--- src/rtl/sys_issue_arbiter.sv ---
// Registered issue arbiter in front of the shared system unit.
// Picks one ready reservation station per cycle, oldest RS ID first, and force-grants any station that has waited too long.
module sys_issue_arbiter #(
  parameter int REQUESTERS   = 3,
  parameter int RS_ID_WIDTH  = 5,
  parameter int OP_WIDTH     = 32,
  parameter int CTRL_WIDTH   = 16,
  parameter int STARVE_LIMIT = 7
) (
  input  logic                          clk,
  input  logic                          rst,
  input  logic                          flush,
  input  logic                          req_valid   [REQUESTERS],
  output logic                          req_ready   [REQUESTERS],
  input  logic [RS_ID_WIDTH-1:0]        req_rs_id   [REQUESTERS],
  input  logic [OP_WIDTH-1:0]           req_op      [REQUESTERS],
  input  logic [CTRL_WIDTH-1:0]         req_control [REQUESTERS],
  output logic                          out_valid,
  input  logic                          out_ready,
  output logic [RS_ID_WIDTH-1:0]        out_rs_id,
  output logic [OP_WIDTH-1:0]           out_op,
  output logic [CTRL_WIDTH-1:0]         out_control,
  output logic [$clog2(REQUESTERS)-1:0] out_src
);

  localparam int SRC_W  = $clog2(REQUESTERS);
  localparam int WAIT_W = $clog2(STARVE_LIMIT + 1);
  localparam logic [WAIT_W-1:0] WAIT_MAX = WAIT_W'(STARVE_LIMIT);

  logic [WAIT_W-1:0]      wait_cnt [REQUESTERS];
  logic                   load;
  logic                   accept;
  logic                   any_valid;
  logic                   any_starved;
  logic [SRC_W-1:0]       starve_idx;
  logic [SRC_W-1:0]       age_idx;
  logic [SRC_W-1:0]       sel_idx;
  logic [RS_ID_WIDTH-1:0] best_id;

  // Starved stations win by lowest index; otherwise smallest RS ID, ties to the lower index.
  always_comb begin
    any_starved = 1'b0;
    starve_idx  = '0;
    any_valid   = 1'b0;
    age_idx     = '0;
    best_id     = '0;
    for (int i = REQUESTERS - 1; i >= 0; i--) begin
      if (req_valid[i] && (wait_cnt[i] == WAIT_MAX)) begin
        any_starved = 1'b1;
        starve_idx  = SRC_W'(i);
      end
    end
    for (int i = 0; i < REQUESTERS; i++) begin
      if (req_valid[i] && (!any_valid || (req_rs_id[i] < best_id))) begin
        any_valid = 1'b1;
        best_id   = req_rs_id[i];
        age_idx   = SRC_W'(i);
      end
    end
    sel_idx = any_starved ? starve_idx : age_idx;
  end

  assign load   = !rst && !flush && (!out_valid || out_ready);
  assign accept = load && any_valid;

  always_comb begin
    for (int i = 0; i < REQUESTERS; i++) begin
      req_ready[i] = accept && (sel_idx == SRC_W'(i));
    end
  end

  // Output stage; a drain with a simultaneous accept simply overwrites the entry.
  always_ff @(posedge clk or posedge rst) begin
    if (rst) begin
      out_valid   <= 1'b0;
      out_rs_id   <= '0;
      out_op      <= '0;
      out_control <= '0;
      out_src     <= '0;
    end else if (flush) begin
      out_valid <= 1'b0;
    end else if (accept) begin
      out_valid <= 1'b1;
      out_src   <= sel_idx;
      for (int i = 0; i < REQUESTERS; i++) begin
        if (req_ready[i]) begin
          out_rs_id   <= req_rs_id[i];
          out_op      <= req_op[i];
          out_control <= req_control[i];
        end
      end
    end else if (out_ready) begin
      out_valid <= 1'b0;
    end
  end

  // Wait counters keep counting through backpressure so starvation is tracked by time, not by grants.
  always_ff @(posedge clk or posedge rst) begin
    if (rst) begin
      for (int i = 0; i < REQUESTERS; i++) wait_cnt[i] <= '0;
    end else begin
      for (int i = 0; i < REQUESTERS; i++) begin
        if (flush || !req_valid[i] || req_ready[i]) begin
          wait_cnt[i] <= '0;
        end else if (wait_cnt[i] != WAIT_MAX) begin
          wait_cnt[i] <= wait_cnt[i] + 1'b1;
        end
      end
    end
  end

endmodule

--- config.mk ---
export PLATFORM = asap7
export DESIGN_NAME = sys_issue_arbiter
export DESIGN_NICKNAME = d
export VERILOG_FILES = /design/src/rtl/sys_issue_arbiter.sv
export SDC_FILE = /design/constraint.sdc
export NUM_CORES = 1
export LEC_CHECK = 0
export BUFFER_PORTS_ARGS = -buffer_cell BUFx2_ASAP7_75t_R
export CORE_AREA = 1 1 14.5 10.7
export CORNER = TC
export CTS_BUF_LIST = BUFx8_ASAP7_75t_R
export DETAILED_ROUTE_END_ITERATION = 8
export DIE_AREA = 0 0 15.5 11.7
export PLACE_DENSITY_LB_ADDON = 0.2
export SLEW_MARGIN = 25
export SYNTH_ARGS = -nofsm -noshare
export SYNTH_HDL_FRONTEND = slang
export SYNTH_SLANG_ARGS = --single-unit
--- constraint.sdc ---
# times in ps, capacitances in fF
create_clock -name clk -period 800 [get_ports clk]
set_clock_uncertainty 15 [all_clocks]
set_input_delay 160 -clock clk [delete_from_list [all_inputs] [get_ports clk]]
set_output_delay 160 -clock clk [all_outputs]
set_load 5 [all_outputs]
### Word-level counts from Yosys, hierarchy flattened

Index checks and enable logic that the tools add are counted.

* flip-flop bits (word level): 65
* input bits: 166
* output and inout bits: 59
* logic and storage cells: 90

* add/sub/neg operators: 3
* $lt $le $gt $ge: 2
* eq/ne operators: 8
* muxes and demuxes: 32
* bitwise gates (word level): 1
* reduce and logical (&&, ||, !) cells: 36

Operators by type and width (count)
* $mux W32: 3
* $mux W16: 3
* $mux W5: 5
* $mux W3: 6
* $logic_and A1 B1 Y1: 11
* $lt A5 B5 Y1: 2
* $mux W1: 10
* $mux W2: 5
* $add A3 B1 Y3 const B: 3
* $eq A3 B3 Y1 const B: 3
* $logic_or A1 B1 Y1: 9
* $ne A3 B3 Y1 const B: 3
* $logic_not A1 Y1: 8
* $reduce_bool A2 Y1: 3
* $reduce_bool A3 Y1: 2
* $reduce_and A3 Y1: 1
* $eq A2 B1 Y1 const B: 1
* $eq A2 B2 Y1 const B: 1
* $logic_not A2 Y1: 1
* $reduce_and A2 Y1: 1
* $not A1 Y1: 1

### Depth between registers and ports, before layout

Gate-level depths: netlist (run 1).

* depth after elaboration: 15
* mapped depth: 13
* mapped depth without buffers: 11

### Worst setup path after synthesis (run 1)

Ideal clock, no wire load.

* kind: input -> output
* start: input rst
* end: output req_ready[1] (netlist name)
* arrival time: 559.2 ps
* path slack: 65.8 ps
* cell stages on the path: 6
* buffers on the path: 2
* path through: INVx1 AND4x1 BUFx2 BUFx2 NAND2x1 INVx1

RTL lines
* from (decl): RTL line 11 `input logic rst,`
* to (decl): RTL line 14 `output logic req_ready [REQUESTERS],`

==> metrics, run 1 <==
Iter 0 DRT Violations=213; worst slew pin tran=209.0 ps; largest family of logic cells by synthesized area=compound AO/OA/AOI/OAI gates; RePlAce Congestion=0.5712; post-CTS sizing=0; Worst slew margin=34.68%; sequential area share after synthesis=39.42%; Antenna Cells=0; Routed Antenna Nets=0; H-Tree Depth=3; largest net degree at the start of global routing=66; Final setup viols=0; Post-DP HPWL=1.332 mm; core area=127.1 um^2; Die Wd=15.50 um; clock tree from TritonCTS=done; fraction of synthesized cell area in xor and xnor cells=0%; Root Driver=BUFx8; mapped cell area=62.50 um^2; Gate power share=43.3%; Lkg Pwr=56.32 nW; Congestion Overflow GR=0; WL final=1.774 mm; first-pass GRT wire length=2.776 mm; CP Class=in -> out; Rows=35; CTS Buffer Depth=2; syn_area_per_cell=0.1395 um^2; RSZ-0062 raised after global routing=no; ratio of cells with drive above 1 in the final layout=52.02%; outcome=finished clean; Core Util, Final=65.51%; Netlist cell types=36; Die Span Y=11.70 um; Die Area=181.4 um^2; routed len/inst=2.248 um; Clk network pwr share=23.4%; # hold bufs at CTS=0; Adder-Cell Fraction of Synth Area=0%; total number of vias=6118; drt via density=7.754; Area Overhead vs Synth=33.17%; CTS buffer count=9; Detailed Routing Iterations Pass 1=4; DRC errors left=0; CTS sink count=65; vias in the first global route=5829; setup bufs post-CTS=0; sw power=0.0001302 W; max cap viols=0; Setup TNS Final=0 ps; critical path capture point type=primary output; Worst-Skew Late Latency=52 ps; Fmax=1356 MHz; Internal=0.0002206 W; Pwr per Cell Area=4216 nW/um^2; worst hold path type=reg -> reg; initial core utilization=49.19%; warnings from Yosys=1; Tmin final=737.2 ps; fin. max-slew vios=0; I/O pin count=225; post-synthesis compound-gate area fraction=32.73%; most common cell after layout, fill and taps aside=BUFx2; worst vdd ir=1.249 mV; Reg power frac=33.3%; I/O Buffers=224; CTS clk-pin slew, worst paths=15 ps; Syn Inst Count=448; worst path arrival time=562 ps; commonest cells after routing, fill and taps aside=BUFx2 (224), INVx1 (82), DFFASRHQNx1 (65), TIEHIx1 (65), AND2x2 (52); flops & latches, synth=65; Worst Path Required=625 ps; nets@finish=881; fin crit share=92.15%; worst-path fanout max=11; CP Launch Type=primary input; simple-gate share of the synthesized area=16.54%; sw frac=37.11%; GRT Total Usage=11.75%; final hold violation count=0
state kept, by name (all words and copies together), names as in the netlist:
register,flops
out_src,2
out_control,16
out_valid,1
wait_cnt,9
out_rs_id,5
out_op,32
cells by family after synthesis:
group | count (synthesis)
other | 1
flip-flops | 65
buffers and inverters | 124
AO/OA/AOI/OAI | 146
AND/OR/NAND/NOR | 112
final cells by class:
| type | count | area, um^2 |
|---|---|---|
| Multi-Input combinational cell | 258 | 30.79 |
| Sequential cell | 65 | 24.64 |
| Inverter | 84 | 3.703 |
| Clock buffer | 10 | 1.750 |
| Fill cell | 732 | 43.83 |
| Clock inverter | 5 | 0.3791 |
| Timing Repair Buffer | 232 | 17.09 |
| Tap cell | 70 | 2.041 |
| Tie cell | 65 | 2.843 |
power by group through the flow:
| stage | Sequential [W] | Combinational, W | Clock (W) |
|---|---|---|---|
| 5_1_grt | 0.000118 | 0.000158 | 0.0000851 |
| 3_5_place_dp | 0.000119 | 0.000152 | 0 |
| 4_1_cts | 0.000117 | 0.000152 | 0.0000826 |
| 6_report | 0.000117 | 0.000152 | 0.0000820 |
| 2_1_floorplan | 0.000118 | 0.000107 | 0 |
| 3_3_place_gp | 0.000118 | 0.000150 | 0 |
critical path, stage by stage:
cell and delay, ps:
BUFx2 34, NAND2x1 22, AO22x1 31, OR5x1 58
AND5x1 34, OR3x1 34, AO221x1 35, OA221x2 38
AND3x1 19, NAND2x1 15, INVx1 34, BUFx2 42
through the flow:
stage	hold WS (ps)	area, um^2	std cells	power, W	setup slack (ps)
after floorplan	58.00	65.30	512	0.0002254	65.82
after global placement	56.09	81.11	774	0.0002687	73.73
after detailed placement	55.75	81.11	774	0.0002702	67.86
after CTS	55.46	83.24	789	0.0003517	66.51
after global routing	57.73	83.24	789	0.0003609	49.06
final	55.79	83.24	789	0.0003509	62.80
synthesized netlist by cell type:
cell type | instances | share of area (%)
AO31x2 | 2 | 0.75
OA31x2 | 2 | 0.70
NAND2x1 | 11 | 1.5
BUFx6f | 5 | 1.2
OR5x1 | 3 | 0.56
OR4x2 | 2 | 0.37
AOI221x1 | 1 | 0.33
AO32x1 | 45 | 8.4
OA222x2 | 44 | 12
BUFx4f | 1 | 0.19
INVx2 | 1 | 0.093
OA21x2 | 5 | 0.82
AND2x2 | 52 | 7.3
AND3x1 | 14 | 2.0
NAND3x1 | 1 | 0.26
AND4x1 | 7 | 1.1
INVx1 | 83 | 5.8
AND5x1 | 4 | 0.75
AO222x2 | 9 | 2.5
DFFASRHQNx1 | 65 | 39
BUFx2 | 33 | 3.8
AO221x1 | 1 | 0.23
OR4x1 | 6 | 0.98
AO22x1 | 4 | 0.84
OA221x2 | 1 | 0.37
TIEHIx1 | 1 | 0.070
AOI22x1 | 4 | 0.93
OR2x2 | 4 | 0.56
BUFx3 | 1 | 0.14
OA211x2 | 3 | 0.56
OR3x1 | 7 | 0.98
OAI21x1 | 5 | 0.93
AOI211x1 | 1 | 0.28
AO21x1 | 18 | 2.5
OAI22x1 | 1 | 0.23
AND3x2 | 1 | 0.16
worst paths after layout:
path,start,end,slack [ps],cells after the start
max,req_valid[2],req_ready[0],63,12
min,out_src[1]$_DFFE_PP0P_,out_src[1]$_DFFE_PP0P_,56,2
max reg2reg,wait_cnt[6]$_DFFE_PP0P_,out_control[0]$_DFFE_PP0P_,342,9
min reg2reg,out_src[1]$_DFFE_PP0P_,out_src[1]$_DFFE_PP0P_,56,2
max in group asynchronous,rst,out_op[22]$_DFFE_PP0P_,563,3
min in group asynchronous,rst,out_control[7]$_DFFE_PP0P_,148,3
routing by layer:
metal  GRT usage (%)  wire [um]
M6                 0          0
M3             21.03        773
M5             5.439        138
M2             27.04        606
M4             4.705        255
M7                 0          0
(Power assumes the default switching activity.)
==> run 2, diff against run 1 <==
ABC_AREA = 1   (was unset)
CORE_AREA = 1 1 16 11.8   (was 1 1 14.5 10.7)
DIE_AREA = 0 0 17 12.8   (was 0 0 15.5 11.7)
==> metrics, run 2 <==
max FFs per register=32; RSZ-0062 raised after global routing=no; Antenna Cells=0; Multi-input gate area=43.78 um^2; Cell Area, Placed=100.2 um^2; largest net degree at the start of global routing=75; top cells by area, synth=DFFASRHQNx1 (30%), AOI21x1 (15%), NAND2x1 (12%); Die Wd=17 um; register area=24.64 um^2; CP Class=in -> out; worst-path fanout max=13; fill cell count=972; ratio of cells with drive above 1 in the final layout=30.02%; wire length on M2=735 um; cell accounting for the most synthesized area=DFFASRHQNx1; Tmin final=716.0 ps; CTS sink count=65; CP Launch Type=primary input; Setup TNS Final=0 ps; first-pass GRT wire length=3.025 mm; origin of the worst setup path=req_valid[2]; final hold violation count=0; top_reg_cell synth=DFFASRHQNx1; I/O Buffers=224; Syn Inst Count=750; initial core utilization=52.12%; Die Span Y=12.80 um; Hold Slack=52.57 ps; most common cell after layout, fill and taps aside=BUFx2; WL final=1.901 mm; Post-DP HPWL=1.466 mm; warnings from Yosys=1; Pwr per Cell Area=3398 nW/um^2; Lkg Pwr=72.20 nW; worst path arrival time=541 ps; # hold bufs at CTS=0; nets@finish=1188; core area=157.5 um^2; Iter 0 DRT Violations=66; commonest cells after routing, fill and taps aside=BUFx2 (224), INVx1 (210), NAND2x1 (114); CTS clk-pin slew, worst paths=15 ps; Congestion Overflow GR=0; Final setup viols=0; dpl cells=1087; launch point of the worst reg-to-reg path=out_valid$_DFFE_PP0P_; mapped cell area=82.10 um^2; Synth top cells by count=INVx1 (209), NAND2x1 (114), AOI21x1 (104); most common cell in the netlist=INVx1; Most flops, register=out_op; worst vdd ir=1.392 mV; Largest regs=out_op (32), out_control (16), wait_cnt (9); Fmax=1397 MHz; CTS buffer count=9; Routed Antenna Nets=0; clock tree from TritonCTS=done; critical path capture point type=primary output; Die Area=217.6 um^2; flops & latches, synth=65; sequential area share after synthesis=30.01%; Root Driver=BUFx8; Worst slew margin=37.39%; Worst-Skew Late Latency=53 ps; Reg-to-Reg End=wait_cnt[5]$_DFFE_PP0P_; setup bufs post-CTS=0; Area Overhead vs Synth=25.13%; total number of vias=6728; Synth top area share=30.01%; CTS Buffer Depth=2; post-synthesis async set-or-reset flop share=100.0%; M3 WL post-DR=762 um; fin. max-slew vios=0; Design Area, Final=102.7 um^2; Rows=39; worst slew pin tran=200.4 ps; vias in the first global route=6363; fin crit share=89.50%; post-CTS sizing=0; FF-to-FF path depth=7; GRT Total Usage=10.80%; I/O pin count=225; r2r setup slk=325 ps; Worst Path Required=625 ps; Critical Path End=req_ready[2]; outcome=finished clean; RePlAce Congestion=0.5426; routed len/inst=1.722 um; syn_area_per_cell=0.1095 um^2; Netlist cell types=27; H-Tree Depth=3; DRC errors left=0; Layout Cells excl Fill=1104; DR WL M4=298 um; Detailed Routing Iterations Pass 1=3; worst hold path type=reg -> reg; drt via density=6.094; max cap viols=0
[run 2: layout make-up]
class / instances / share of cell area (%)
clock buffers: 9 / 1.533
clock inverters: 6 / 0.3264
inverters: 214 / 9.211
multi-input cells: 432 / 42.62
flip-flops and latches: 65 / 23.99
well taps: 78 / 2.214
tie cells: 65 / 2.768
repair buffers: 235 / 17.34
[run 2: worst min-delay path by stage]
stage                                   end  slack [ps]  cells past startpoint                    start
global route        wait_cnt[2]$_DFFE_PP0P_          56                      1  wait_cnt[2]$_DFFE_PP0P_
floorplan           wait_cnt[2]$_DFFE_PP0P_          47                      1  wait_cnt[2]$_DFFE_PP0P_
detailed placement  wait_cnt[2]$_DFFE_PP0P_          51                      1  wait_cnt[2]$_DFFE_PP0P_
finish              wait_cnt[2]$_DFFE_PP0P_          53                      1  wait_cnt[2]$_DFFE_PP0P_
global placement    wait_cnt[2]$_DFFE_PP0P_          50                      1  wait_cnt[2]$_DFFE_PP0P_
CTS                 wait_cnt[2]$_DFFE_PP0P_          53                      1  wait_cnt[2]$_DFFE_PP0P_
[run 2: power by group]
part | total (W) | switching (W) | internal, W
Combinational | 0.000163 | 0.000104 | 0.0000590
Clock | 0.0000751 | 0.0000352 | 0.0000399
Sequential | 0.000110 | 0.00000509 | 0.000105
Total | 0.000349 | 0.000145 | 0.000204
[run 2: stage by stage]
stage                     setup WS (ps)  utilization (%)  power [W]
after floorplan                   36.75                -  0.0002333
after global placement            91.70            63.60  0.0002747
after detailed placement          86.13            63.60  0.0002755
after CTS                         85.95            64.82  0.0003503
after global routing              66.05            65.22  0.0003623
final                             84.01            65.22  0.0003491
[run 2: kinds of logic (layout without fill, tap and decap cells)]
group	Yosys count	count (layout)	synth area share (%)
buf+inv	252	464	16.60
other cells	1	65	0.05328
flops	65	65	30.01
simple gates	224	224	24.44
compound gates	208	208	28.89
[run 2: per-layer routing]
layer  vias up  GRT usage [%]  part of all wire (%)
M7           -              0                     0
M5           0          3.677                   5.5
M6           0              0                     0
M3         493          18.30                    40
M1        2716              -                     -
M2        3392          27.00                    39
M4         127          4.776                    16
[run 2: worst max-delay path, cell delays in order]
cell and delay (ps):
BUFx2 43, INVx2 24, AO21x1 32, AOI21x1 21, AOI21x1 54, NAND2x1 32, OAI21x1 20, AO21x1 34
INVx1 15, OAI21x1 16, AOI21x1 20, NOR2x1 16, AND3x1 19, BUFx2 28
==> run 3, diff against run 2 <==
CORE_AREA = 1 1 13.6 13.8   (was 1 1 16 11.8)
DIE_AREA = 0 0 14.6 14.8   (was 0 0 17 12.8)
==> metrics, run 3 (same netlist as run 2, synthesis figures left out) <==
I/O Buffers=224; I/O pin count=225; CTS sink count=65; ratio of cells with drive above 1 in the final layout=30.05%; max FFs per register=32; worst setup margin=86.84 ps; outcome=finished clean; Die Span Y=14.80 um; routed len/inst=1.669 um; Most flops, register=out_op; Die Area=216.1 um^2; Routed Antenna Nets=0; CTS clk-pin slew, worst paths=14 ps; fin crit share=89.14%; dpl cells=1103; Congestion Overflow GR=0; Pwr per Cell Area=3454 nW/um^2; CTS Buffer Depth=2; CP Launch Type=primary input; most common cell after layout, fill and taps aside=BUFx2; # hold bufs at CTS=0; drt via density=5.996; critical path cell sequence=BUFx2 > NAND2x2 > OAI22x1 > AOI21x1 > AOI21x1 > NAND2x1 > OAI21x1 > AO21x1 > INVx1 > OAI21x1 > AOI21x1 > NOR2x1 > AND3x1 > BUFx2; Root Driver=BUFx8; DRC errors left=0; core area=159.0 um^2; worst hold path type=reg -> reg; Layout Cells excl Fill=1119; worst vdd ir=1.127 mV; CTS buffer count=9; Setup TNS Final=0 ps; vias in the first global route=6425; Lkg Pwr=71.32 nW; final hold violation count=0; Worst Path Required=625 ps; Tmin final=713.2 ps; Worst-Skew Late Latency=53 ps; largest net degree at the start of global routing=90; worst slew pin tran=277.5 ps; max cap viols=0; fin. max-slew vios=0; pre-CTS setup slack=90.89 ps; Largest regs=out_op (32), out_control (16), wait_cnt (9); Slowest cell on crit path=AOI21x1; commonest cells after routing, fill and taps aside=BUFx2 (224), INVx1 (209), NAND2x1 (114); worst-path fanout max=13; Iter 0 DRT Violations=123; Post-DP HPWL=1.440 mm; setup bufs post-CTS=0; initial core utilization=51.64%; RePlAce Congestion=0.5722; total number of vias=6710; max incr delay on CP=53 ps; Final setup viols=0; crit-path leading delay family=compound AO/OA/AOI/OAI gates; worst path arrival time=538 ps; nets@finish=1186; CP Class=in -> out; Rows=47; cell mode on critical path=AOI21x1; post-CTS sizing=0; clock tree from TritonCTS=done; Worst slew margin=13.27%; Area Overhead vs Synth=25.29%; RSZ-0062 raised after global routing=no; Die Wd=14.60 um; critical path capture point type=primary output; Antenna Cells=0; H-Tree Depth=3; WL final=1.868 mm; first-pass GRT wire length=2.927 mm; Detailed Routing Iterations Pass 1=2; crit path buf inv count=3; Fmax=1402 MHz; GRT Total Usage=10.66%
run 3: final cells by class:
class                      count  area (um^2)
sequential                    65        24.64
fill                         971        56.12
tie                           65        2.843
timing repair buffer         233        17.23
inverter                     214        9.462
clock inverter                 6       0.4082
tap                           94        2.741
clock buffer                  10        1.750
multi-input combinational    432        43.78
run 3: power breakdown:
part           switching (W)  total (W)  internal [W]
sequential        0.00000506   0.000110      0.000105
combinational       0.000104   0.000163     0.0000588
clock              0.0000372  0.0000819     0.0000447
total               0.000146   0.000355      0.000209
run 3: routing by layer:
metal	up-vias	wire length, um	track usage [%]
M7	-	0	0
M6	0	0	0
M5	0	132	4.189
M4	144	225	3.876
M3	428	854	21.04
M2	3425	656	23.10
M1	2713	-	-
run 3: worst paths after layout:
check	cells after the start	end	from	slack (ps)
max	14	req_ready[2]	req_valid[2]	87
min	1	wait_cnt[2]$_DFFE_PP0P_	wait_cnt[2]$_DFFE_PP0P_	50
max reg2reg	7	wait_cnt[5]$_DFFE_PP0P_	out_valid$_DFFE_PP0P_	367
min reg2reg	1	wait_cnt[2]$_DFFE_PP0P_	wait_cnt[2]$_DFFE_PP0P_	50
max in group asynchronous	3	out_control[11]$_DFFE_PP0P_	rst	567
min in group asynchronous	3	out_rs_id[0]$_DFFE_PP0P_	rst	141
run 3: metrics by stage:
| step | hold WS (ps) | util [%] | cell area [um^2] | total power (W) |
|---|---|---|---|---|
| 3_5_place_dp | 49.99 | 63.34 | 100.7 | 0.0002754 |
| 3_3_place_gp | 49.28 | 63.34 | 100.7 | 0.0002743 |
| 6_report | 50.15 | 64.70 | 102.9 | 0.0003553 |
| 5_1_grt | 52.07 | 64.70 | 102.9 | 0.0003696 |
| 2_1_floorplan | 46.68 | - | 84.90 | 0.0002333 |
| 4_1_cts | 49.65 | 64.70 | 102.9 | 0.0003574 |
